Note: the PDK is modified. The flow below ran on IHP SG13G2 with a modified .lib file, in which the cells' delays, pin capacitances and power were randomly rescaled. The results are therefore not those of the original IHP SG13G2. The other PDK files (.lef, .gds, wire RC) are unchanged.

## config.mk

```make
export PLATFORM = ihp-sg13g2
export DESIGN_NAME = probe_source
export DESIGN_NICKNAME = d
export VERILOG_FILES = /design/src/rtl/probe_source.sv
export SDC_FILE = /design/constraint.sdc
export NUM_CORES = 1
export LEC_CHECK = 0
export BUFFER_PORTS_ARGS = -buffer_cell sg13g2_buf_2
export CAP_MARGIN = 20
export CORE_UTILIZATION = 50
export CTS_BUF_LIST = sg13g2_buf_16
export CTS_CLUSTER_DIAMETER = 100
export DETAILED_ROUTE_END_ITERATION = 8
export HOLD_SLACK_MARGIN = 0.1
export LIB_FILES = /design/modified/sg13g2_stdcell_typ_1p20V_25C.lib
export PLACE_DENSITY = 0.78
export RECOVER_POWER = 50
export SYNTH_ARGS = -nofsm -noshare
export SYNTH_HDL_FRONTEND = slang
export SYNTH_SLANG_ARGS = --single-unit
```

## constraint.sdc

```tcl
create_clock -name UCLK -period 3.3 [get_ports UCLK]
set_input_delay 0.66 -clock UCLK [delete_from_list [all_inputs] [get_ports UCLK]]
set_output_delay 0.66 -clock UCLK [all_outputs]
set_load 0.005 [all_outputs]
```

## src/rtl/probe_source.sv

```systemverilog
// Leaf producer on the probe upstream link: snapshots PROBEDATA on a trigger and
// sends one packet (header + WORDS data words) over the DATAUP/DATAVALID/DELAY/ACK handshake.
module probe_source #(
   parameter logic [15:0] PROBE_ID = 16'h0000,
   parameter int          WORDS    = 2
) (
   input  logic                UCLK,
   input  logic                URST,
   input  logic                ENABLE,
   input  logic                TRIGGER,
   input  logic [32*WORDS-1:0] PROBEDATA,
   output logic [31:0]         DATAUP,
   output logic                DATAVALID,
   output logic                DELAY,
   input  logic                ACK,
   output logic                BUSY,
   output logic [7:0]          DROPS
);

   typedef enum logic [1:0] {IDLE, HDR, DATA} state_t;

   localparam logic [7:0] WORDS_B  = 8'(WORDS);
   localparam logic [7:0] LAST_IDX = 8'(WORDS - 1);

   state_t              state;
   logic [7:0]          index;
   logic [32*WORDS-1:0] snapshot;
   logic                capture_req;
   logic                xfer;
   logic                last_xfer;
   logic                drop;
   logic [7:0]          next_index;
   logic [31:0]         next_word;
   logic [31:0]         header;

   assign capture_req = TRIGGER & ENABLE;
   assign xfer        = DATAVALID & ACK;
   assign last_xfer   = (state == DATA) && xfer && (index == LAST_IDX);
   // The last-word edge may start the next packet, so a trigger there is not a drop.
   assign drop        = capture_req && (state != IDLE) && !last_xfer;
   assign next_index  = index + 8'd1;
   assign header      = {PROBE_ID, DROPS, WORDS_B};
   assign BUSY        = DELAY;

   always_comb begin
      // NOTE: default assignment first so the word mux can never infer a latch.
      next_word = '0;
      for (int k = 0; k < WORDS; k++)
         if (next_index == 8'(k)) next_word = snapshot[32*k +: 32];
   end

   // NOTE: all state uses non-blocking assignments so every register samples pre-edge values.
   always_ff @(posedge UCLK or posedge URST) begin
      if (URST) begin
         state     <= IDLE;
         index     <= '0;
         snapshot  <= '0;
         DATAUP    <= '0;
         DATAVALID <= 1'b0;
         DELAY     <= 1'b0;
         DROPS     <= '0;
      end else begin
         case (state)
            IDLE: begin
               if (capture_req) begin
                  snapshot  <= PROBEDATA;
                  DATAUP    <= header;
                  DATAVALID <= 1'b1;
                  DELAY     <= 1'b1;
                  state     <= HDR;
               end
            end
            HDR: begin
               if (xfer) begin
                  DATAUP <= snapshot[31:0];
                  index  <= '0;
                  state  <= DATA;
               end
            end
            DATA: begin
               if (xfer) begin
                  if (index != LAST_IDX) begin
                     index  <= next_index;
                     DATAUP <= next_word;
                  end else if (capture_req) begin
                     snapshot <= PROBEDATA;
                     DATAUP   <= header;
                     state    <= HDR;
                  end else begin
                     DATAVALID <= 1'b0;
                     DELAY     <= 1'b0;
                     state     <= IDLE;
                  end
               end
            end
            default: state <= IDLE;
         endcase

         // Header transfer reports the count, so it restarts there (at 1 if dropping now).
         if (state == HDR && xfer)
            DROPS <= {7'd0, drop};
         else if (drop && DROPS != 8'hFF)
            DROPS <= DROPS + 8'd1;
      end
   end

endmodule

```

## ihp-sg13g2_excerpts/config.mk

```make
# Excerpt of ihp-sg13g2/config.mk
# The design's config.mk overrides what is set with ?=.
export DONT_USE_CELLS += \
sg13g2_lgcp_1 \
sg13g2_sighold \
sg13g2_slgcp_1 \
sg13g2_dfrbp_2
export IO_PLACER_V ?= Metal2
export IO_PLACER_H ?= Metal3
export CORE_MARGIN ?= 17.5
export PLACE_DENSITY ?= 0.65
export MIN_ROUTING_LAYER    ?= Metal2
export MAX_ROUTING_LAYER    ?= Metal5
```

## ihp-sg13g2_excerpts/tech.lef

```lef
# Excerpt of ihp-sg13g2/lef/sg13g2_tech.lef
LAYER Metal2
  TYPE ROUTING ;
  DIRECTION VERTICAL ;
  PITCH 0.48 ;
  WIDTH 0.20 ;
END Metal2
LAYER Metal3
  TYPE ROUTING ;
  DIRECTION HORIZONTAL ;
  PITCH 0.42 ;
  WIDTH 0.20 ;
END Metal3
LAYER Metal4
  TYPE ROUTING ;
  DIRECTION VERTICAL ;
  PITCH 0.48 ;
  WIDTH 0.20 ;
END Metal4
LAYER Metal5
  TYPE ROUTING ;
  DIRECTION HORIZONTAL ;
  PITCH 0.42 ;
  WIDTH 0.20 ;
END Metal5
# Excerpt of ihp-sg13g2/lef/sg13g2_stdcell.lef
SITE CoreSite
  CLASS CORE ;
  SIZE 0.48 BY 3.78 ;
END CoreSite
```

## ihp-sg13g2_excerpts/setRC.tcl

```tcl
# Excerpt of ihp-sg13g2/setRC.tcl
# kohm/um and pF/um, for estimates until the routed wires are extracted.
set_layer_rc -layer Metal2 -resistance 2.53519E-03 -capacitance 1.69121E-04
set_layer_rc -layer Metal3 -resistance 1.54329E-03 -capacitance 1.82832E-04
set_layer_rc -layer Metal4 -resistance 6.31424E-04 -capacitance 1.66454E-04
set_layer_rc -layer Metal5 -resistance 6.84051E-04 -capacitance 8.57431E-05
set_wire_rc -signal -resistance 2.07259E-03 -capacitance 1.73072E-04
set_wire_rc -clock -resistance 2.48603E-03 -capacitance 1.44812E-04
```

## ihp-sg13g2_excerpts/modified/cells.lib

```liberty
/* modified .lib (not the original values) */
/* An excerpt, not the whole library; the values are the modified ones that the flow read. Cells:
   for some kinds of gate, the type with the most instances after synthesis of run 1. It also covers
   part of the worst setup path after layout of run 1. Delay tables are given for some arcs of that
   path, cut to the rows and columns near its slews and loads. Where several tables fit an arc's
   edges, the slowest sets its delay; tables that set no delay on this path are left out. Further
   tables are examples, with their first few index points only. Everything else is left out. */
/* /design/modified/sg13g2_stdcell_typ_1p20V_25C.lib (modified) */
library (sg13g2_stdcell_typ_1p20V_25C) {
  delay_model : table_lookup;
  capacitive_load_unit (1,pf);
  leakage_power_unit : "1pW";
  time_unit : "1ns";
  voltage_unit : "1V";
  input_threshold_pct_fall : 50;
  input_threshold_pct_rise : 50;
  nom_voltage : 1.2;
  output_threshold_pct_fall : 50;
  output_threshold_pct_rise : 50;
  slew_lower_threshold_pct_fall : 20;
  slew_lower_threshold_pct_rise : 20;
  slew_upper_threshold_pct_fall : 80;
  slew_upper_threshold_pct_rise : 80;
  power_lut_template (POWER_7x7ds1) {
    variable_1 : input_transition_time;
    variable_2 : total_output_net_capacitance;
  }
  lu_table_template (TIMING_DELAY_7x7ds1) {
    variable_1 : input_net_transition;
    variable_2 : total_output_net_capacitance;
  }
  power_lut_template (passive_POWER_7x1ds1) {
    variable_1 : input_transition_time;
  }
  cell (sg13g2_a22oi_1) {
    area : 10.8486;
    cell_leakage_power : 72.2098;
    pin (Y) {
      direction : "output";
      function : "!((A1*A2)+(B1*B2))";
      max_capacitance : 0.3;
      timing () {
        related_pin : "A1";
        timing_sense : negative_unate;
        timing_type : combinational;
        cell_rise (TIMING_DELAY_7x7ds1) {
          index_1 ("0.0186, 0.0966");
          index_2 ("0.001, 0.0234, 0.039");
          values ( \
            "0.0692164, 0.237504, 0.352948", \
            "0.104996, 0.280136, 0.396058" \
          );
        }
      }
    }
    pin (A1) {
      direction : "input";
      capacitance : 0.00263807;
      rise_capacitance : 0.00261848;
      fall_capacitance : 0.00265765;
    }
    pin (A2) {
      direction : "input";
      capacitance : 0.00263134;
      rise_capacitance : 0.002675;
      fall_capacitance : 0.00258768;
    }
    pin (B1) {
      direction : "input";
      capacitance : 0.00258219;
      rise_capacitance : 0.00269879;
      fall_capacitance : 0.0024656;
    }
    pin (B2) {
      direction : "input";
      capacitance : 0.00256308;
      rise_capacitance : 0.00261697;
      fall_capacitance : 0.0025092;
    }
  }
  cell (sg13g2_and2_1) {
    area : 9.072;
    cell_leakage_power : 99.0792;
    pin (X) {
      direction : "output";
      function : "(A*B)";
      max_capacitance : 0.3;
      timing () {
        related_pin : "A";
        timing_sense : positive_unate;
        timing_type : combinational;
        cell_rise (TIMING_DELAY_7x7ds1) {
          index_1 ("0.0186, 0.0966, 0.174");
          index_2 ("0.001, 0.0234");
          values ( \
            "0.0855238, 0.174256", \
            "0.127048, 0.217036", \
            "0.154298, 0.245352" \
          );
        }
      }
    }
    pin (A) {
      direction : "input";
      capacitance : 0.00249171;
      rise_capacitance : 0.00249348;
      fall_capacitance : 0.00248993;
    }
    pin (B) {
      direction : "input";
      capacitance : 0.0024854;
      rise_capacitance : 0.00253771;
      fall_capacitance : 0.00243309;
    }
  }
  cell (sg13g2_buf_1) {
    area : 7.2576;
    cell_leakage_power : 41.9205;
    pin (X) {
      direction : "output";
      function : "A";
      max_capacitance : 0.3;
    }
    pin (A) {
      direction : "input";
      capacitance : 0.00239919;
      rise_capacitance : 0.00243029;
      fall_capacitance : 0.00236809;
    }
  }
  cell (sg13g2_buf_2) {
    area : 9.072;
    pin (X) {
      direction : "output";
      function : "A";
      max_capacitance : 0.6;
      timing () {
        related_pin : "A";
        timing_sense : positive_unate;
        timing_type : combinational;
        cell_rise (TIMING_DELAY_7x7ds1) {
          index_1 ("0.3294, 0.6408, 1.263");
          index_2 ("0.001, 0.0468");
          values ( \
            "0.204741, 0.307821", \
            "0.269256, 0.385584", \
            "0.356561, 0.493739" \
          );
        }
      }
    }
    pin (A) {
      direction : "input";
      capacitance : 0.00277642;
      rise_capacitance : 0.00282278;
      fall_capacitance : 0.00273005;
    }
  }
  cell (sg13g2_dfrbpq_1) {
    area : 48.9888;
    cell_leakage_power : 245.048;
    pin (Q) {
      direction : "output";
      function : "IQ";
      max_capacitance : 0.3;
      timing () {
        related_pin : "CLK";
        timing_sense : non_unate;
        timing_type : rising_edge;
        cell_fall (TIMING_DELAY_7x7ds1) {
          index_1 ("0.0186, 0.0966");
          index_2 ("0.0234, 0.039");
          values ( \
            "0.267671, 0.311976", \
            "0.315972, 0.360452" \
          );
        }
      }
    }
    pin (CLK) {
      direction : "input";
      capacitance : 0.00232653;
      rise_capacitance : 0.00249425;
      fall_capacitance : 0.00213085;
      internal_power () {
        rise_power (passive_POWER_7x1ds1) {
          index_1 ("0.0186, 0.0966, 0.174");
          values ( \
            "0.0124829, 0.0120464, 0.0120762" \
          );
        }
      }
    }
    pin (D) {
      direction : "input";
      capacitance : 0.00119248;
      rise_capacitance : 0.00118401;
      fall_capacitance : 0.00120096;
    }
    pin (RESET_B) {
      direction : "input";
      capacitance : 0.00427279;
      rise_capacitance : 0.00428114;
      fall_capacitance : 0.00426584;
    }
    ff (IQ,IQN) {
      clear : "RESET_B'";
      clocked_on : "CLK";
      next_state : "D";
    }
  }
  cell (sg13g2_inv_1) {
    area : 5.4432;
    cell_leakage_power : 24.5712;
    pin (Y) {
      direction : "output";
      function : "!(A)";
      max_capacitance : 0.3;
      timing () {
        related_pin : "A";
        timing_sense : negative_unate;
        timing_type : combinational;
        cell_rise (TIMING_DELAY_7x7ds1) {
          index_1 ("0.0186, 0.0966");
          index_2 ("0.001, 0.0234, 0.039");
          values ( \
            "0.0300245, 0.123949, 0.18708", \
            "0.0581568, 0.185973, 0.251619" \
          );
        }
      }
    }
    pin (A) {
      direction : "input";
      capacitance : 0.00278143;
      rise_capacitance : 0.00283162;
      fall_capacitance : 0.00273124;
    }
  }
  cell (sg13g2_mux2_1) {
    area : 18.144;
    cell_leakage_power : 182.291;
    pin (X) {
      direction : "output";
      function : "(!S*A0)+(S*A1)";
      max_capacitance : 0.3;
      timing () {
        related_pin : "S";
        timing_sense : negative_unate;
        timing_type : combinational;
        when : "(A0 * !A1)";
        cell_fall (TIMING_DELAY_7x7ds1) {
          index_1 ("0.0966, 0.174, 0.3294, 0.6408");
          index_2 ("0.001, 0.0234, 0.039");
          values ( \
            "0.184031, 0.254657, 0.293443", \
            "0.206795, 0.277294, 0.31624", \
            "0.239447, 0.310046, 0.348885", \
            "0.287206, 0.357832, 0.396772" \
          );
        }
      }
      internal_power () {
        related_pin : "S";
        rise_power (POWER_7x7ds1) {
          index_1 ("0.0186, 0.0966, 0.174");
          index_2 ("0.001, 0.0234, 0.039");
          values ( \
            "0.00662604, 0.00690388, 0.00692396", \
            "0.00655936, 0.00682311, 0.00686574", \
            "0.00653659, 0.00674865, 0.00679362" \
          );
        }
      }
    }
    pin (A0) {
      direction : "input";
      capacitance : 0.00278055;
      rise_capacitance : 0.00282301;
      fall_capacitance : 0.00273808;
    }
    pin (A1) {
      direction : "input";
      capacitance : 0.00288461;
      rise_capacitance : 0.0029269;
      fall_capacitance : 0.00284232;
    }
    pin (S) {
      direction : "input";
      capacitance : 0.00505031;
      rise_capacitance : 0.00509659;
      fall_capacitance : 0.00500403;
    }
  }
  cell (sg13g2_nand2_1) {
    area : 7.2576;
    cell_leakage_power : 45.4975;
    pin (Y) {
      direction : "output";
      function : "!(A*B)";
      max_capacitance : 0.3;
      timing () {
        related_pin : "A";
        timing_sense : negative_unate;
        timing_type : combinational;
        cell_rise (TIMING_DELAY_7x7ds1) {
          index_1 ("0.0186, 0.0966, 0.174");
          index_2 ("0.001, 0.0234, 0.039");
          values ( \
            "0.0347585, 0.132896, 0.199047", \
            "0.0668696, 0.198155, 0.266665", \
            "0.0828943, 0.249861, 0.326554" \
          );
        }
      }
      internal_power () {
        related_pin : "B";
        rise_power (POWER_7x7ds1) {
          index_1 ("0.0186, 0.0966");
          index_2 ("0.001, 0.0234, 0.039");
          values ( \
            "0.00120843, 0.00129983, 0.00128454", \
            "0.00111393, 0.0012155, 0.00121872" \
          );
        }
      }
    }
    pin (A) {
      direction : "input";
      capacitance : 0.00303023;
      rise_capacitance : 0.00307402;
      fall_capacitance : 0.00298643;
    }
    pin (B) {
      direction : "input";
      capacitance : 0.00312703;
      rise_capacitance : 0.00325083;
      fall_capacitance : 0.00300321;
    }
  }
  cell (sg13g2_nor2_1) {
    area : 7.2576;
    cell_leakage_power : 53.071;
    pin (Y) {
      direction : "output";
      function : "!(A+B)";
      max_capacitance : 0.3;
    }
    pin (A) {
      direction : "input";
      capacitance : 0.00383126;
      rise_capacitance : 0.00379535;
      fall_capacitance : 0.00386717;
    }
    pin (B) {
      direction : "input";
      capacitance : 0.00367802;
      rise_capacitance : 0.00377089;
      fall_capacitance : 0.00358513;
    }
  }
  cell (sg13g2_nor2b_2) {
    area : 12.7008;
    pin (Y) {
      direction : "output";
      function : "!(A+!B_N)";
      max_capacitance : 0.6;
      timing () {
        related_pin : "B_N";
        timing_sense : positive_unate;
        timing_type : combinational;
        cell_rise (TIMING_DELAY_7x7ds1) {
          index_1 ("0.0966, 0.174, 0.3294, 0.6408");
          index_2 ("0.001, 0.0468");
          values ( \
            "0.211017, 0.45635", \
            "0.256712, 0.50348", \
            "0.323802, 0.573464", \
            "0.416631, 0.67444" \
          );
        }
      }
    }
    pin (A) {
      direction : "input";
      capacitance : 0.00714628;
      rise_capacitance : 0.00734325;
      fall_capacitance : 0.00694932;
    }
    pin (B_N) {
      direction : "input";
      capacitance : 0.00337739;
      rise_capacitance : 0.00343353;
      fall_capacitance : 0.00332126;
    }
  }
  cell (sg13g2_o21ai_1) {
    area : 9.072;
    cell_leakage_power : 77.2504;
    pin (Y) {
      direction : "output";
      function : "!((A1+A2)*B1)";
      max_capacitance : 0.3;
      timing () {
        related_pin : "A2";
        timing_sense : negative_unate;
        timing_type : combinational;
        cell_rise (TIMING_DELAY_7x7ds1) {
          index_1 ("0.174, 0.3294");
          index_2 ("0.001, 0.0234");
          values ( \
            "0.145446, 0.384305", \
            "0.185357, 0.470999" \
          );
        }
      }
    }
    pin (A1) {
      direction : "input";
      capacitance : 0.00360756;
      rise_capacitance : 0.00370667;
      fall_capacitance : 0.00350844;
    }
    pin (A2) {
      direction : "input";
      capacitance : 0.00357444;
      rise_capacitance : 0.00377447;
      fall_capacitance : 0.00337442;
    }
    pin (B1) {
      direction : "input";
      capacitance : 0.0034343;
      rise_capacitance : 0.00353059;
      fall_capacitance : 0.00333801;
    }
  }
  cell (sg13g2_or2_1) {
    area : 9.072;
    cell_leakage_power : 41.3622;
    pin (X) {
      direction : "output";
      function : "(A+B)";
      max_capacitance : 0.3;
    }
    pin (A) {
      direction : "input";
      capacitance : 0.00303656;
      rise_capacitance : 0.00302494;
      fall_capacitance : 0.00304817;
    }
    pin (B) {
      direction : "input";
      capacitance : 0.00282546;
      rise_capacitance : 0.00288922;
      fall_capacitance : 0.00276168;
    }
  }
  cell (sg13g2_or3_1) {
    area : 12.7008;
    pin (X) {
      direction : "output";
      function : "(A+B+C)";
      max_capacitance : 0.3;
      timing () {
        related_pin : "B";
        timing_sense : positive_unate;
        timing_type : combinational;
        cell_fall (TIMING_DELAY_7x7ds1) {
          index_1 ("0.0966, 0.174");
          index_2 ("0.039, 0.0648");
          values ( \
            "0.342613, 0.417712", \
            "0.371481, 0.44699" \
          );
        }
      }
    }
    pin (A) {
      direction : "input";
      capacitance : 0.0031909;
      rise_capacitance : 0.00320392;
      fall_capacitance : 0.0031779;
    }
    pin (B) {
      direction : "input";
      capacitance : 0.00310898;
      rise_capacitance : 0.00315419;
      fall_capacitance : 0.00306378;
    }
    pin (C) {
      direction : "input";
      capacitance : 0.00295579;
      rise_capacitance : 0.00307425;
      fall_capacitance : 0.00283734;
    }
  }
  cell (sg13g2_xnor2_1) {
    area : 14.5152;
    cell_leakage_power : 126.599;
    pin (Y) {
      direction : "output";
      function : "!(A^B)";
      max_capacitance : 0.3;
      timing () {
        related_pin : "A";
        timing_sense : non_unate;
        timing_type : combinational;
        cell_rise (TIMING_DELAY_7x7ds1) {
          index_1 ("0.0186, 0.0966, 0.174");
          index_2 ("0.001, 0.0234, 0.039");
          values ( \
            "0.0625555, 0.214377, 0.317799", \
            "0.0942285, 0.25137, 0.355211", \
            "0.113904, 0.283322, 0.388059" \
          );
        }
      }
    }
    pin (A) {
      direction : "input";
      capacitance : 0.00646506;
      rise_capacitance : 0.00650323;
      fall_capacitance : 0.00642689;
    }
    pin (B) {
      direction : "input";
      capacitance : 0.00585156;
      rise_capacitance : 0.00587605;
      fall_capacitance : 0.00582706;
    }
  }
}
```

# results with the modified .lib
Word level (Yosys, flattened, before mapping)
Cells that the tools add are included.

Register bits after elaboration: 115. Bits in latches: 0. Bits in writable memories: 0. ROM bits: 0. Output and inout bits: 43. Word-level logic and storage cells: 69. Memories: 0.

Add/subtract/negate cells: 2. Multipliers: 0. Div/mod/pow operators: 0. Magnitude comparators: 0. Eq/ne operators: 12. Shift operators: 0. Muxes and demuxes: 28. Bitwise logic cells: 2. Reductions and logical operators: 19.

Operators by type and width (count): $mux W32 (6); $mux W64 (3); $pmux W64 S2 (1); $pmux W32 S3 (1); $mux W8 (5); $add A8 B1 Y8 const B (2); $eq A8 B1 Y1 const B (2); $pmux W8 S2 (1); $ne A2 B2 Y1 const B (5); $logic_not A8 Y1 (1); $mux W2 (4); $ne A8 B1 Y1 const B (1); $ne A8 B8 Y1 const B (1); $reduce_and A4 Y1 (2); $reduce_bool A2 Y1 (4); $logic_and A1 B1 Y1 (6); $pmux W2 S3 (1); $reduce_and A3 Y1 (2); $mux W1 (5); $reduce_and A5 Y1 (1); $reduce_bool A3 Y1 (1); $and A1 B1 Y1 (2); $eq A2 B1 Y1 const B (1); $eq A2 B2 Y1 const B (1); 4 further kinds (4).

Logic depth before layout (Yosys ltp)
Gate-level depths: netlist of run 1.

Depth in word-level cells: 8. Depth in mapped cells: 10.

Worst setup path after synthesis of run 1
OpenSTA, ideal clock, no wires.

Kind: input port to flip-flop. Start: input ENABLE. End: register DROPS[1]. Data arrival time: 1.955 ns. Data required time: 3.097 ns. Setup slack: 1.142 ns. Cell stages on the path: 7. Path through: buf_2 -> and2_1 -> buf_1 -> nand2_1 -> nor4_1 -> xnor2_1 -> nor2_1.

Word-level cells in the longest chain between the ends: 5.

RTL lines: start, declared (line 9) `input logic ENABLE,`; $and A1 B1 Y1 (line 36) `assign capture_req = TRIGGER & ENABLE;`; $logic_and A1 B1 Y1 (2 in a row) (line 40) `assign drop = capture_req && (state != IDLE) && !last_xfer;`; $logic_and A1 B1 Y1 (line 102) `else if (drop && DROPS != 8'hFF)`; $reduce_bool A2 Y1 (no source line); end signal, assigned (line 101) `DROPS <= {7'd0, drop};`; end signal, assigned (line 103) `DROPS <= DROPS + 8'd1;`; end, declared (line 17) `output logic [7:0] DROPS`.

Every way passes these cells. A chain may end at the register's enable or synchronous reset.

Final worst setup path of run 1
Start: register index[4]. End: register snapshot[56].

Word-level cells in the longest chain between the ends: 3.

RTL lines: start, declared (line 26) `logic [7:0] index;`; start signal, assigned (line 83) `index <= next_index;`; $ne A8 B1 Y1 (line 82) `if (index != LAST_IDX) begin`; $ne A2 B2 Y1 (no source line); $reduce_and A3 Y1 (no source line); end signal, assigned (line 57) `snapshot <= '0;`; end signal, assigned (line 66) `snapshot <= PROBEDATA;`; end signal, assigned (line 86) `snapshot <= PROBEDATA;`; end, declared (line 27) `logic [32*WORDS-1:0] snapshot;`.

Every way passes these cells.

Use of the excerpt's cells after synthesis of run 1
Cells by type: dfrbpq_1 (count 115, area of all instances 5633.7 um2); mux2_1 (count 65, area of all instances 1179.4 um2); nand2_1 (count 63, area of all instances 457.2 um2); a22oi_1 (count 40, area of all instances 433.9 um2); o21ai_1 (count 27, area of all instances 244.9 um2); buf_1 (count 17, area of all instances 123.4 um2); nor2_1 (count 14, area of all instances 101.6 um2); and2_1 (count 12, area of all instances 108.9 um2); inv_1 (count 9, area of all instances 49.0 um2); buf_2 (count 8, area of all instances 72.6 um2); xnor2_1 (count 5, area of all instances 72.6 um2); or2_1 (count 4, area of all instances 36.3 um2); nor2b_2 (count 3, area of all instances 38.1 um2); or3_1 (count 3, area of all instances 38.1 um2); other types (17) (count 110, area of all instances 1364.4 um2); all cells (count 495, area of all instances 9954.1 um2).

Slew, load and delay along the final worst setup path of run 1
Loads are pin plus wire capacitance. Wire resistance can move a delay away from a plain table lookup.

Kind: flip-flop to flip-flop. Launch clock arrival: 0.3971 ns.

Arcs: dfrbpq_1 (timing arc CLK -> Q, transitions rise -> fall, input wire delay 0.0000 ns, slew at the input 0.0246 ns, load capacitance 0.0367 pF, arc delay 0.3086 ns); or4_1 (timing arc A -> X, transitions fall -> fall, input wire delay 0.0009 ns, slew at the input 0.1505 ns, load capacitance 0.0332 pF, arc delay 0.4306 ns); or3_1 (timing arc B -> X, transitions fall -> fall, input wire delay 0.0004 ns, slew at the input 0.1684 ns, load capacitance 0.0426 pF, arc delay 0.3792 ns); o21ai_1 (timing arc A2 -> Y, transitions fall -> rise, input wire delay 0.0012 ns, slew at the input 0.1909 ns, load capacitance 0.0112 pF, arc delay 0.2612 ns); nor2b_2 (timing arc B_N -> Y, transitions rise -> rise, input wire delay 0.0001 ns, slew at the input 0.2347 ns, load capacitance 0.0336 pF, arc delay 0.4587 ns); buf_2 (timing arc A -> X, transitions rise -> rise, input wire delay 0.0010 ns, slew at the input 0.3652 ns, load capacitance 0.0461 pF, arc delay 0.3146 ns); buf_1 (timing arc A -> X, transitions rise -> rise, input wire delay 0.0005 ns, slew at the input 0.1434 ns, load capacitance 0.0488 pF, arc delay 0.3122 ns); mux2_1 (timing arc S -> X, transitions rise -> fall, input wire delay 0.0006 ns, slew at the input 0.2728 ns, load capacitance 0.0047 pF, arc delay 0.2393 ns).

Data arrival time: 3.1065 ns. Data required time: 3.5500 ns. Setup slack: 0.4436 ns.

# results with the modified .lib
==> results of run 1 <==
-- state kept, by name, indices dropped and copies added, names as in the netlist --
name	flops
snapshot	64
DATAUP	32
DROPS	8
index	8
state	2
BUSY	1
-- where the power goes --
part | internal, mW | total, mW | switching, mW
registers | 3.01 | 3.27 | 0.260
logic | 0.453 | 1.04 | 0.583
clock network | 1.87 | 2.55 | 0.672
-- layout make-up --
class	instances	area share
multi-input cells	333	0.288
flip-flops and latches	115	0.426
inverters	9	0.00371
clock buffers	49	0.168
clock inverters	13	0.00535
repair buffers	175	0.108
-- per-layer routing --
metal,vias to the layer above,GRT usage,part of all wire
Metal5,-,0,0.00094
Metal4,5,0.00175,0.049
Metal3,170,0.139,0.42
Metal2,2094,0.244,0.53
Metal1,2272,-,-
-- stage by stage --
step                      utilization  instances  power [mW]  hold slack, ps  setup WS [ps]
after global placement          0.573        632        4.25             378            556
after floorplan                     -        495        3.92             363           1080
after CTS                       0.693        694        6.88             388            498
final                           0.690        694        6.85             384            444
after detailed placement        0.573        632        4.31             378            448
after global routing            0.690        694        7.13             401            303
-- worst max-delay path by stage --
stage,startpoint,end,depth (start not counted)
floorplan,URST,BUSY,1
global placement,ACK,DATAUP[14],9
detailed placement,ACK,DATAUP[4],8
CTS,index[4],snapshot[56],7
global route,index[4],snapshot[56],7
finish,index[4],snapshot[56],7
-- cell families (layout without fill, tap and decap cells) --
logic type | Yosys count | in the layout | synth area share
xor gates and xnor gates | 5 | 5 | 0.00729
buffers and inverters | 47 | 246 | 0.0518
and+or+nand+nor | 157 | 157 | 0.142
AOI/OAI and AO/OA | 106 | 106 | 0.114
muxes | 65 | 65 | 0.118
DFF | 115 | 115 | 0.566
-- placed cells by master (no fill, tap or decap), types with 13 or more instances in the layout --
cell / instances
a21oi_1: 16
a22oi_1: 40
buf_1: 86
buf_16: 49
buf_2: 89
dfrbpq_1: 115
inv_1: 22
mux2_1: 65
nand2_1: 63
nand3_1: 13
nor2_1: 14
o21ai_1: 27
==> qor.txt, run 1 <==
Post-Syn Nets = 564
Global route overflow = 0
Reg2reg end = snapshot[56]
CTS root buffer = buf_16
Power Dens Cells = 519 nW/um2
Post-synthesis cell count = 495
CTS buffer count = 49
CP max FO = 8
Slew headroom = 0.698
Total track usage = 0.0930
DRT Wirelength = 21200 um
Vias/cell = 6.54
LEAKAGE = 211 nW
Minimum clock period = 2860 ps
Outcome = finished with violations
First-pass GRT wire length = 32700 um
CP endpoint kind = register
Avg WL per Cell = 30.5 um
Pins Over Slew Limit = 0
Worst r2r src = index[4]
IO buf count = 111
Critical Path Slowest Stage Cell = nor2b_2
Flop2flop setup slack = 440 ps
Hold Path Class = reg -> reg
# setup viols final = 0
Metal4 WL post-DR = 1040 um
DRC Markers = 0
Metal3 WL = 8990 um
Worst skew pair latency = 410 ps
Synth Flop Type = dfrbpq_1
R2R depth = 7
Synth top area share = 0.566
IR drop worst, VDD = 5.78 mV
CTS sink count = 115
Area grow syn2layout = 32.7%
CTS clk-pin slew, worst paths = 30 ps
Hold Crit Depth = 1
Worst Hold Path EP = snapshot[47]
Max-fanout violation count = 1
Reg area = 5630 um2
Final setup TNS = 0 ps
Die Y = 176 um
Largest net degree at the start of global routing = 17
Fillcell total = 799
WP buf/inv = 2
Postcts setup bufs = 0
Routability Congestion = 0.538
CTS H-Tree Depth = 5
Hold_sp = snapshot[47]
DIE WIDTH = 176 um
Clock Tree Buf Depth = 3
Crit path cell chain = or4_1, or3_1, o21ai_1, nor2b_2, buf_2, buf_1, mux2_1
Final cycle utilization of the critical path = 0.866
Initial antenna violation count = 0
Clk_skew = 14.4 ps
Vias in the first global route = 4602
Synth cell types = 31
Nets = 752
CTS resizes = 0
Hold Buf Count CTS = 0
Initial Util = 0.520
Worst Setup Start Kind = register
RSZ-0062 raised after global routing = false
Post-layout instance area = 13200 um2
Syn. warnings = 1
Tap cell count = 0
ANT cells = 0
Post-DRT Antenna Nets = 0
Synth Cell Area = 9960 um2
Syn avg cell area = 20.1 um2
Max-cap violations = 0
Core Box Area = 19100 um2
CTS tree = built
Commonest cells in the netlist = 115 x dfrbpq_1, 65 x mux2_1, 63 x nand2_1, 40 x a22oi_1, 27 x o21ai_1
Critical path required time = 3550 ps
Crit-path leading delay family = simple AND/OR/NAND/NOR gates
Placed cell area = 11000 um2
Largest area contributor in the synthesized netlist = dfrbpq_1
Failing checks = fanout limit
Sequential fraction of the synthesis area = 0.566
Row count = 36
WP data arrival = 3110 ps
Die ar. = 31000 um2
Fmax = 350 MHz
DRT iter0 DRCs = 469
Post-DP HPWL = 15300 um
Boundary Pins = 112
#FFs+latches synth = 115
First-pass DRT Iterations = 5
Share of cells above drive strength 1 = 0.207
Synth area leaders = dfrbpq_1 57%, mux2_1 12%, nand2_1 4.6%
Slew @ Worst Pin = 758 ps
Critical path class = reg -> reg
Worst path max stage delay = 460 ps
Most frequent cell after synthesis = dfrbpq_1
Metal2 WL = 11100 um
Hold Vio Cnt, Final = 0
Vias post-DR = 4541
Multi-input logic area = 3810 um2
Note: power is estimated with default switching activity, not from simulation.
==> run 2, diff against run 1 <==
--- a/config.mk
+++ b/config.mk
@@ -7,13 +7,12 @@
 export LEC_CHECK = 0
 export BUFFER_PORTS_ARGS = -buffer_cell sg13g2_buf_2
 export CAP_MARGIN = 20
-export CORE_UTILIZATION = 50
+export CORE_UTILIZATION = 35
 export CTS_BUF_LIST = sg13g2_buf_16
 export CTS_CLUSTER_DIAMETER = 100
 export DETAILED_ROUTE_END_ITERATION = 8
 export HOLD_SLACK_MARGIN = 0.1
 export LIB_FILES = /design/modified/sg13g2_stdcell_typ_1p20V_25C.lib
-export PLACE_DENSITY = 0.78
 export RECOVER_POWER = 50
 export SYNTH_ARGS = -nofsm -noshare
 export SYNTH_HDL_FRONTEND = slang
# results with the modified .lib
==> run 2 against run 1 <==
  * The flow still finishes with violations (fanout limit)
  * Via count shrank 4.0%
  * Highest routed layer is now Metal4
  * Total power shrank 0.35%
  * Critical path type unchanged
  * Register-to-register slack is essentially flat
  * Combinational power is essentially flat
  * First-iteration DRC count shrank 43%
  * Clock skew grew 0.60 ps
  * Global-route usage shrank 2.5 points
  * Flip-flop and latch count is the same
  * Count of clock-buffer cells in the layout is the same
==> qor.txt, run 2 (synthesis gave the netlist of run 1 again) <==
Outcome = finished with violations
Failing checks = fanout limit
First-pass GRT wire length = 32300 um (-1.3%)
CTS resizes = 0 (unchanged)
Clock Tree Buf Depth = 3 (unchanged)
Clk_skew = 15.0 ps (+0.598 ps)
Fillcell total = 1570 (+96%)
CTS sink count = 115 (unchanged)
# setup viols final = 0 (unchanged)
LEAKAGE = 421 nW (+100%)
CTS tree = built
First-pass DRT Iterations = 4 (-1)
Critical path required time = 3550 ps (about the same)
CTS root buffer = buf_16
ANT cells = 0 (unchanged)
CTS buffer count = 49 (unchanged)
Max-fanout violation count = 1 (unchanged)
Avg WL per Cell = 30.7 um (+0.51%)
Die Y = 204 um (+16%)
DRT iter0 DRCs = 266 (-43%)
Minimum clock period = 2860 ps (+2.35 ps)
Fmax = 350 MHz (about the same)
Most frequent cells in the layout = 115 x dfrbpq_1, 91 x buf_2, 78 x buf_1
Vias/cell = 6.33 (-3.2%)
Vias in the first global route = 4560 (-0.91%)
Metal4 WL post-DR = 335 um (-68%)
Slew headroom = 0.684 (-0.0141)
CTS H-Tree Depth = 5 (unchanged)
Tap cell count = 0 (unchanged)
Worst Setup Start Kind = register
Top flop regs = snapshot x64, DATAUP x32
Hold Buf Count CTS = 0 (unchanged)
Pwr Total = 6.83 mW (-0.35%)
Vias post-DR = 4358 (-4.0%)
Fin util = 0.471 (-0.219)
Die ar. = 41500 um2 (+34%)
CP max FO = 8 (unchanged)
Hold Vio Cnt, Final = 0 (unchanged)
Largest net degree at the start of global routing = 17 (unchanged)
RSZ-0062 raised after global routing = false
Postcts setup bufs = 0 (unchanged)
CP endpoint kind = register
IO buf count = 111 (unchanged)
Hold Path Class = reg -> reg
Worst skew pair latency = 410 ps (about the same)
Boundary Pins = 112 (unchanged)
Reg with most FFs = snapshot
DRC Markers = 0 (unchanged)
Flip-flop count of the largest register after layout = 64 (unchanged)
Share of cells above drive strength 1 = 0.212 (+0.00472)
Core Box Area = 27900 um2 (+46%)
WP data arrival = 3110 ps (about the same)
Total track usage = 0.0681 (-0.0249)
Max-cap violations = 0 (unchanged)
IR drop worst, VDD = 5.56 mV (-3.8%)
Slew @ Worst Pin = 793 ps (+35.3 ps)
Routability Congestion = 0.527 (-2.1%)
Area grow syn2layout = 32.3%
DRT Wirelength = 21100 um (-0.36%)
CTS clk-pin slew, worst paths = 30 ps (about the same)
Power Dens Cells = 518 nW/um2 (about the same)
Critical path class = reg -> reg
Nets = 746 (-0.80%)
Row count = 44 (+22%)
Initial antenna violation count = 0 (unchanged)
Global route overflow = 0 (unchanged)
Pins Over Slew Limit = 0 (unchanged)
Final cycle utilization of the critical path = 0.866 (about the same)
Initial Util = 0.356 (-0.164)
Final setup TNS = 0 ps (unchanged)
Post-DRT Antenna Nets = 0 (unchanged)
Post-DP HPWL = 15800 um (+3.6%)
Metal2 WL = 11000 um (-1.1%)
Commonest non-fill, non-tap cell in the layout = dfrbpq_1
Metal3 WL = 9760 um (+8.6%)
DIE WIDTH = 204 um (+16%)
==> run 2: critical path, stage by stage (launching register included) <==
cell	delay, ps
dfrbpq_1	300
or4_1	420
or3_1	360
o21ai_1	250
nor2b_2	490
buf_2	320
buf_1	320
mux2_1	240
==> run 2: routing by layer <==
metal / up-vias / global-route usage / part of all wire
Metal3: 89 / 0.113 / 0.46
Metal1: 2248 / - / -
Metal2: 2021 / 0.165 / 0.52
Metal4: 0 / 0 / 0.016
Metal5: - / 0 / 0
==> run 2: path summary, 6_finish.rpt <==
kind                               from      endpoint  slack, ps  cells past startpoint
min reg2reg                snapshot[24]  snapshot[24]        380                      1
max in group asynchronous          URST      DROPS[3]       1640                      5
min                        snapshot[24]  snapshot[24]        380                      1
max                            index[4]  snapshot[41]        440                      7
min in group asynchronous          URST  snapshot[34]        900                      3
max reg2reg                    index[4]  snapshot[41]        440                      7
==> run 2: through the flow <==
step	hold slack, ps	setup slack [ps]	cell area [um2]	cells
2_1_floorplan	363	1080	9960	495
3_3_place_gp	376	567	10900	626
3_5_place_dp	378	391	10900	626
4_1_cts	388	477	13200	688
5_1_grt	394	258	13200	688
6_report	384	441	13200	688
==> run 2: layout make-up <==
cell class | count | area [um2] | share of cell area
Sequential cell | 115 | 5630 | 0.428
Multi-Input combinational cell | 333 | 3810 | 0.289
Clock buffer | 49 | 2220 | 0.169
Timing Repair Buffer | 169 | 1390 | 0.106
Clock inverter | 13 | 70.8 | 0.00537
Inverter | 9 | 49.0 | 0.00372
==> run 2: power by group <==
part | internal, mW | switching [mW]
Sequential | 3.01 | 0.256
Clock | 1.87 | 0.673
Combinational | 0.452 | 0.563
Total | 5.34 | 1.49
==> run 3, diff against run 2 <==
--- a/config.mk
+++ b/config.mk
@@ -5,6 +5,7 @@
 export SDC_FILE = /design/constraint.sdc
 export NUM_CORES = 1
 export LEC_CHECK = 0
+export ABC_AREA = 1
 export BUFFER_PORTS_ARGS = -buffer_cell sg13g2_buf_2
 export CAP_MARGIN = 20
 export CORE_UTILIZATION = 35
@@ -14,6 +15,7 @@
 export HOLD_SLACK_MARGIN = 0.1
 export LIB_FILES = /design/modified/sg13g2_stdcell_typ_1p20V_25C.lib
 export RECOVER_POWER = 50
+export SKIP_LAST_GASP = 1
 export SYNTH_ARGS = -nofsm -noshare
 export SYNTH_HDL_FRONTEND = slang
 export SYNTH_SLANG_ARGS = --single-unit
# results with the modified .lib
==> run 3 against run 2 <==
  * Largest power group unchanged
  * Core utilization shrank 0.87 points
  * Critical endpoint is now DATAUP[28]
  * Clock skew shrank 7.3 ps
  * Flip-flop and latch count unchanged
  * Synthesized cell count rose by 34%
  * Final area rose by 12%
  * The run still ends with fanout limit unresolved
  * Critical path depth rose by 2
==> qor.txt, run 3 <==
CP endpoint kind = register
Syn avg cell area = 17.0 um2 (-15%)
CTS resizes = 0 (unchanged)
Final cycle utilization of the critical path = 0.867 (about the same)
Avg WL per Cell = 27.0 um (-12%)
Post-DP HPWL = 17900 um (+13%)
Row count = 47 (+6.8%)
Global route overflow = 0 (unchanged)
Commonest non-fill, non-tap cell in the layout = dfrbpq_1
Die ar. = 46000 um2 (+11%)
Synth area leaders = dfrbpq_1 50%, mux2_1 10%, nand2_2 8.9%
WP data arrival = 3100 ps (about the same)
Largest family of logic cells by synthesized area = simple AND/OR/NAND/NOR gates
Initial antenna violation count = 0 (unchanged)
Post-DRT Antenna Nets = 0 (unchanged)
Max-cap violations = 0 (unchanged)
Commonest cells in the netlist = 115 x dfrbpq_1, 92 x nand2_2, 87 x inv_1, 65 x mux2_1, 57 x nand2_1
CP max FO = 8 (unchanged)
DIE WIDTH = 214 um (+5.3%)
First-pass DRT Iterations = 4 (unchanged)
Largest area contributor in the synthesized netlist = dfrbpq_1
Worst r2r src = index[2]
CTS H-Tree Depth = 5 (unchanged)
Reg with most FFs = snapshot
Vias in the first global route = 5291 (+16%)
Flip-flop count of the largest register after layout = 64 (unchanged)
CP endpoint = DATAUP[28]
Synth Cell Area = 11300 um2 (+13%)
ANT cells = 0 (unchanged)
Crit path launch = index[2]
Largest net degree at the start of global routing = 17 (unchanged)
Critical path required time = 3540 ps (about the same)
Nets = 930 (+25%)
Worst skew pair latency = 410 ps (about the same)
DRT Wirelength = 23500 um (+11%)
Synth top area share = 0.500 (-0.0661)
Hold Buf Count CTS = 0 (unchanged)
Power Dens Cells = 538 nW/um2 (+3.7%)
Boundary Pins = 112 (unchanged)
Postcts setup bufs = 0 (unchanged)
Total track usage = 0.0699 (+0.00184)
Area share of and/or/nand/nor cells after synthesis = 0.199 (+0.0566)
Post-Syn Nets = 731 (+30%)
Minimum clock period = 2860 ps (+0.796 ps)
Clock Tree Buf Depth = 3 (unchanged)
Metal3 WL = 10800 um (+11%)
CTS buffer count = 49 (unchanged)
Critical path class = reg -> reg
Slew @ Worst Pin = 565 ps (-228 ps)
DRC Markers = 0 (unchanged)
Fillcell total = 1853 (+18%)
Slew headroom = 0.775 (+0.0909)
# setup viols final = 0 (unchanged)
CTS root buffer = buf_16
Routability Congestion = 0.513 (-2.7%)
DRT iter0 DRCs = 230 (-14%)
IO buf count = 111 (unchanged)
IR drop worst, VDD = 9.42 mV (+70%)
LEAKAGE = 482 nW (+15%)
R2R depth = 9 (+2)
Clk_skew = 7.64 ps (-7.34 ps)
Top flop regs = snapshot x64, DATAUP x32
Multi-input logic area = 4790 um2 (+26%)
CTS tree = built
Share of cells above drive strength 1 = 0.299 (+0.0871)
Post-synthesis cell count = 662 (+34%)
CTS clk-pin slew, worst paths = 30 ps (about the same)
Max-fanout violation count = 1 (unchanged)
Worst Setup Start Kind = register
Initial Util = 0.354 (-0.00195)
Metal4 WL post-DR = 274 um (-18%)
Outcome = finished with violations
Fmax = 350 MHz (about the same)
Core Box Area = 31800 um2 (+14%)
Die Y = 214 um (+5.3%)
Vias/cell = 5.66 (-11%)
#FFs+latches synth = 115 (unchanged)
Mux cell area share after synthesis = 0.105 (-0.0138)
Flop2flop setup slack = 440 ps (about the same)
XOR/XNOR Fraction of Synth Area = 0.00644 (-0.000852)
Failing checks = fanout limit
Hold Vio Cnt, Final = 0 (unchanged)
Most frequent cells in the layout = 115 x dfrbpq_1, 103 x buf_1, 100 x inv_1
Area grow syn2layout = 30.6%
Synth cell types = 26 (-16%)
Final setup TNS = 0 ps (unchanged)
Setup WS post-layout = 440 ps (-0.796 ps)
Most frequent cell after synthesis = dfrbpq_1
Metal2 WL = 12400 um (+13%)
CTS sink count = 115 (unchanged)
RSZ-0062 raised after global routing = false
Vias post-DR = 4939 (+13%)
First-pass GRT wire length = 36100 um (+12%)
Compound-cell area share of the yosys netlist = 0.115 (+0.00110)
Reg area = 5630 um2 (unchanged)
Syn. warnings = 1 (unchanged)
Reg2reg end = DATAUP[28]
Sequential fraction of the synthesis area = 0.500 (-0.0661)
Synth Flop Type = dfrbpq_1
Pins Over Slew Limit = 0 (unchanged)
Hold Path Class = reg -> reg
Worst slack, placed = 438 ps (+47.0 ps)
Tap cell count = 0 (unchanged)
## run 3: per-layer routing
metal / share of wire / up-vias / track usage
Metal1: - / 2705 / -
Metal2: 0.53 / 2171 / 0.169
Metal3: 0.46 / 63 / 0.116
Metal4: 0.012 / 0 / 0
Metal5: 0 / - / 0
## run 3: worst max-delay path, stage by stage (launching register included)
cell and delay [ps]:
dfrbpq_1 280, nand3_1 280, nor2_2 150, nand4_1 440
nor2_2 610, buf_1 460, nand2_1 170, nand2_1 110
nand2_1 100, a21oi_1 100
## run 3: cells by family after synthesis
logic type / count (synthesis)
and+or+nand+nor: 244
DFF: 115
xor gates and xnor gates: 5
buffers and inverters: 128
muxes: 65
AOI/OAI and AO/OA: 105
## run 3: power by group
group,internal (mW),switching (mW)
Combinational,0.695,1.11
Clock,1.87,0.686
Sequential,3.21,0.337
Total,5.78,2.14
## run 3: stage by stage
stage                     power (mW)  area, um2   util  hold slack (ps)  instances
after CTS                       8.00      14800  0.465              390        872
after floorplan                 4.74      11300      -              366        662
after global placement          5.39      12500  0.393              377        810
final                           7.92      14700  0.463              387        872
after global routing            8.34      14700  0.463              399        872
after detailed placement        5.41      12500  0.393              380        810
## run 3: area by class of cell
cell class,count,share of cell area
clock buffers,49,0.151
clock inverters,13,0.00481
inverters,88,0.0327
multi-input cells,419,0.326
flip-flops and latches,115,0.383
repair buffers,188,0.103
## run 3: worst min path at each step
stage | end | depth (start not counted) | slack [ps] | startpoint
global placement | snapshot[38] | 1 | 380 | snapshot[38]
finish | snapshot[41] | 1 | 390 | snapshot[41]
CTS | snapshot[41] | 1 | 390 | snapshot[41]
floorplan | snapshot[32] | 1 | 370 | snapshot[32]
global route | snapshot[62] | 1 | 400 | snapshot[62]
detailed placement | snapshot[38] | 1 | 380 | snapshot[38]
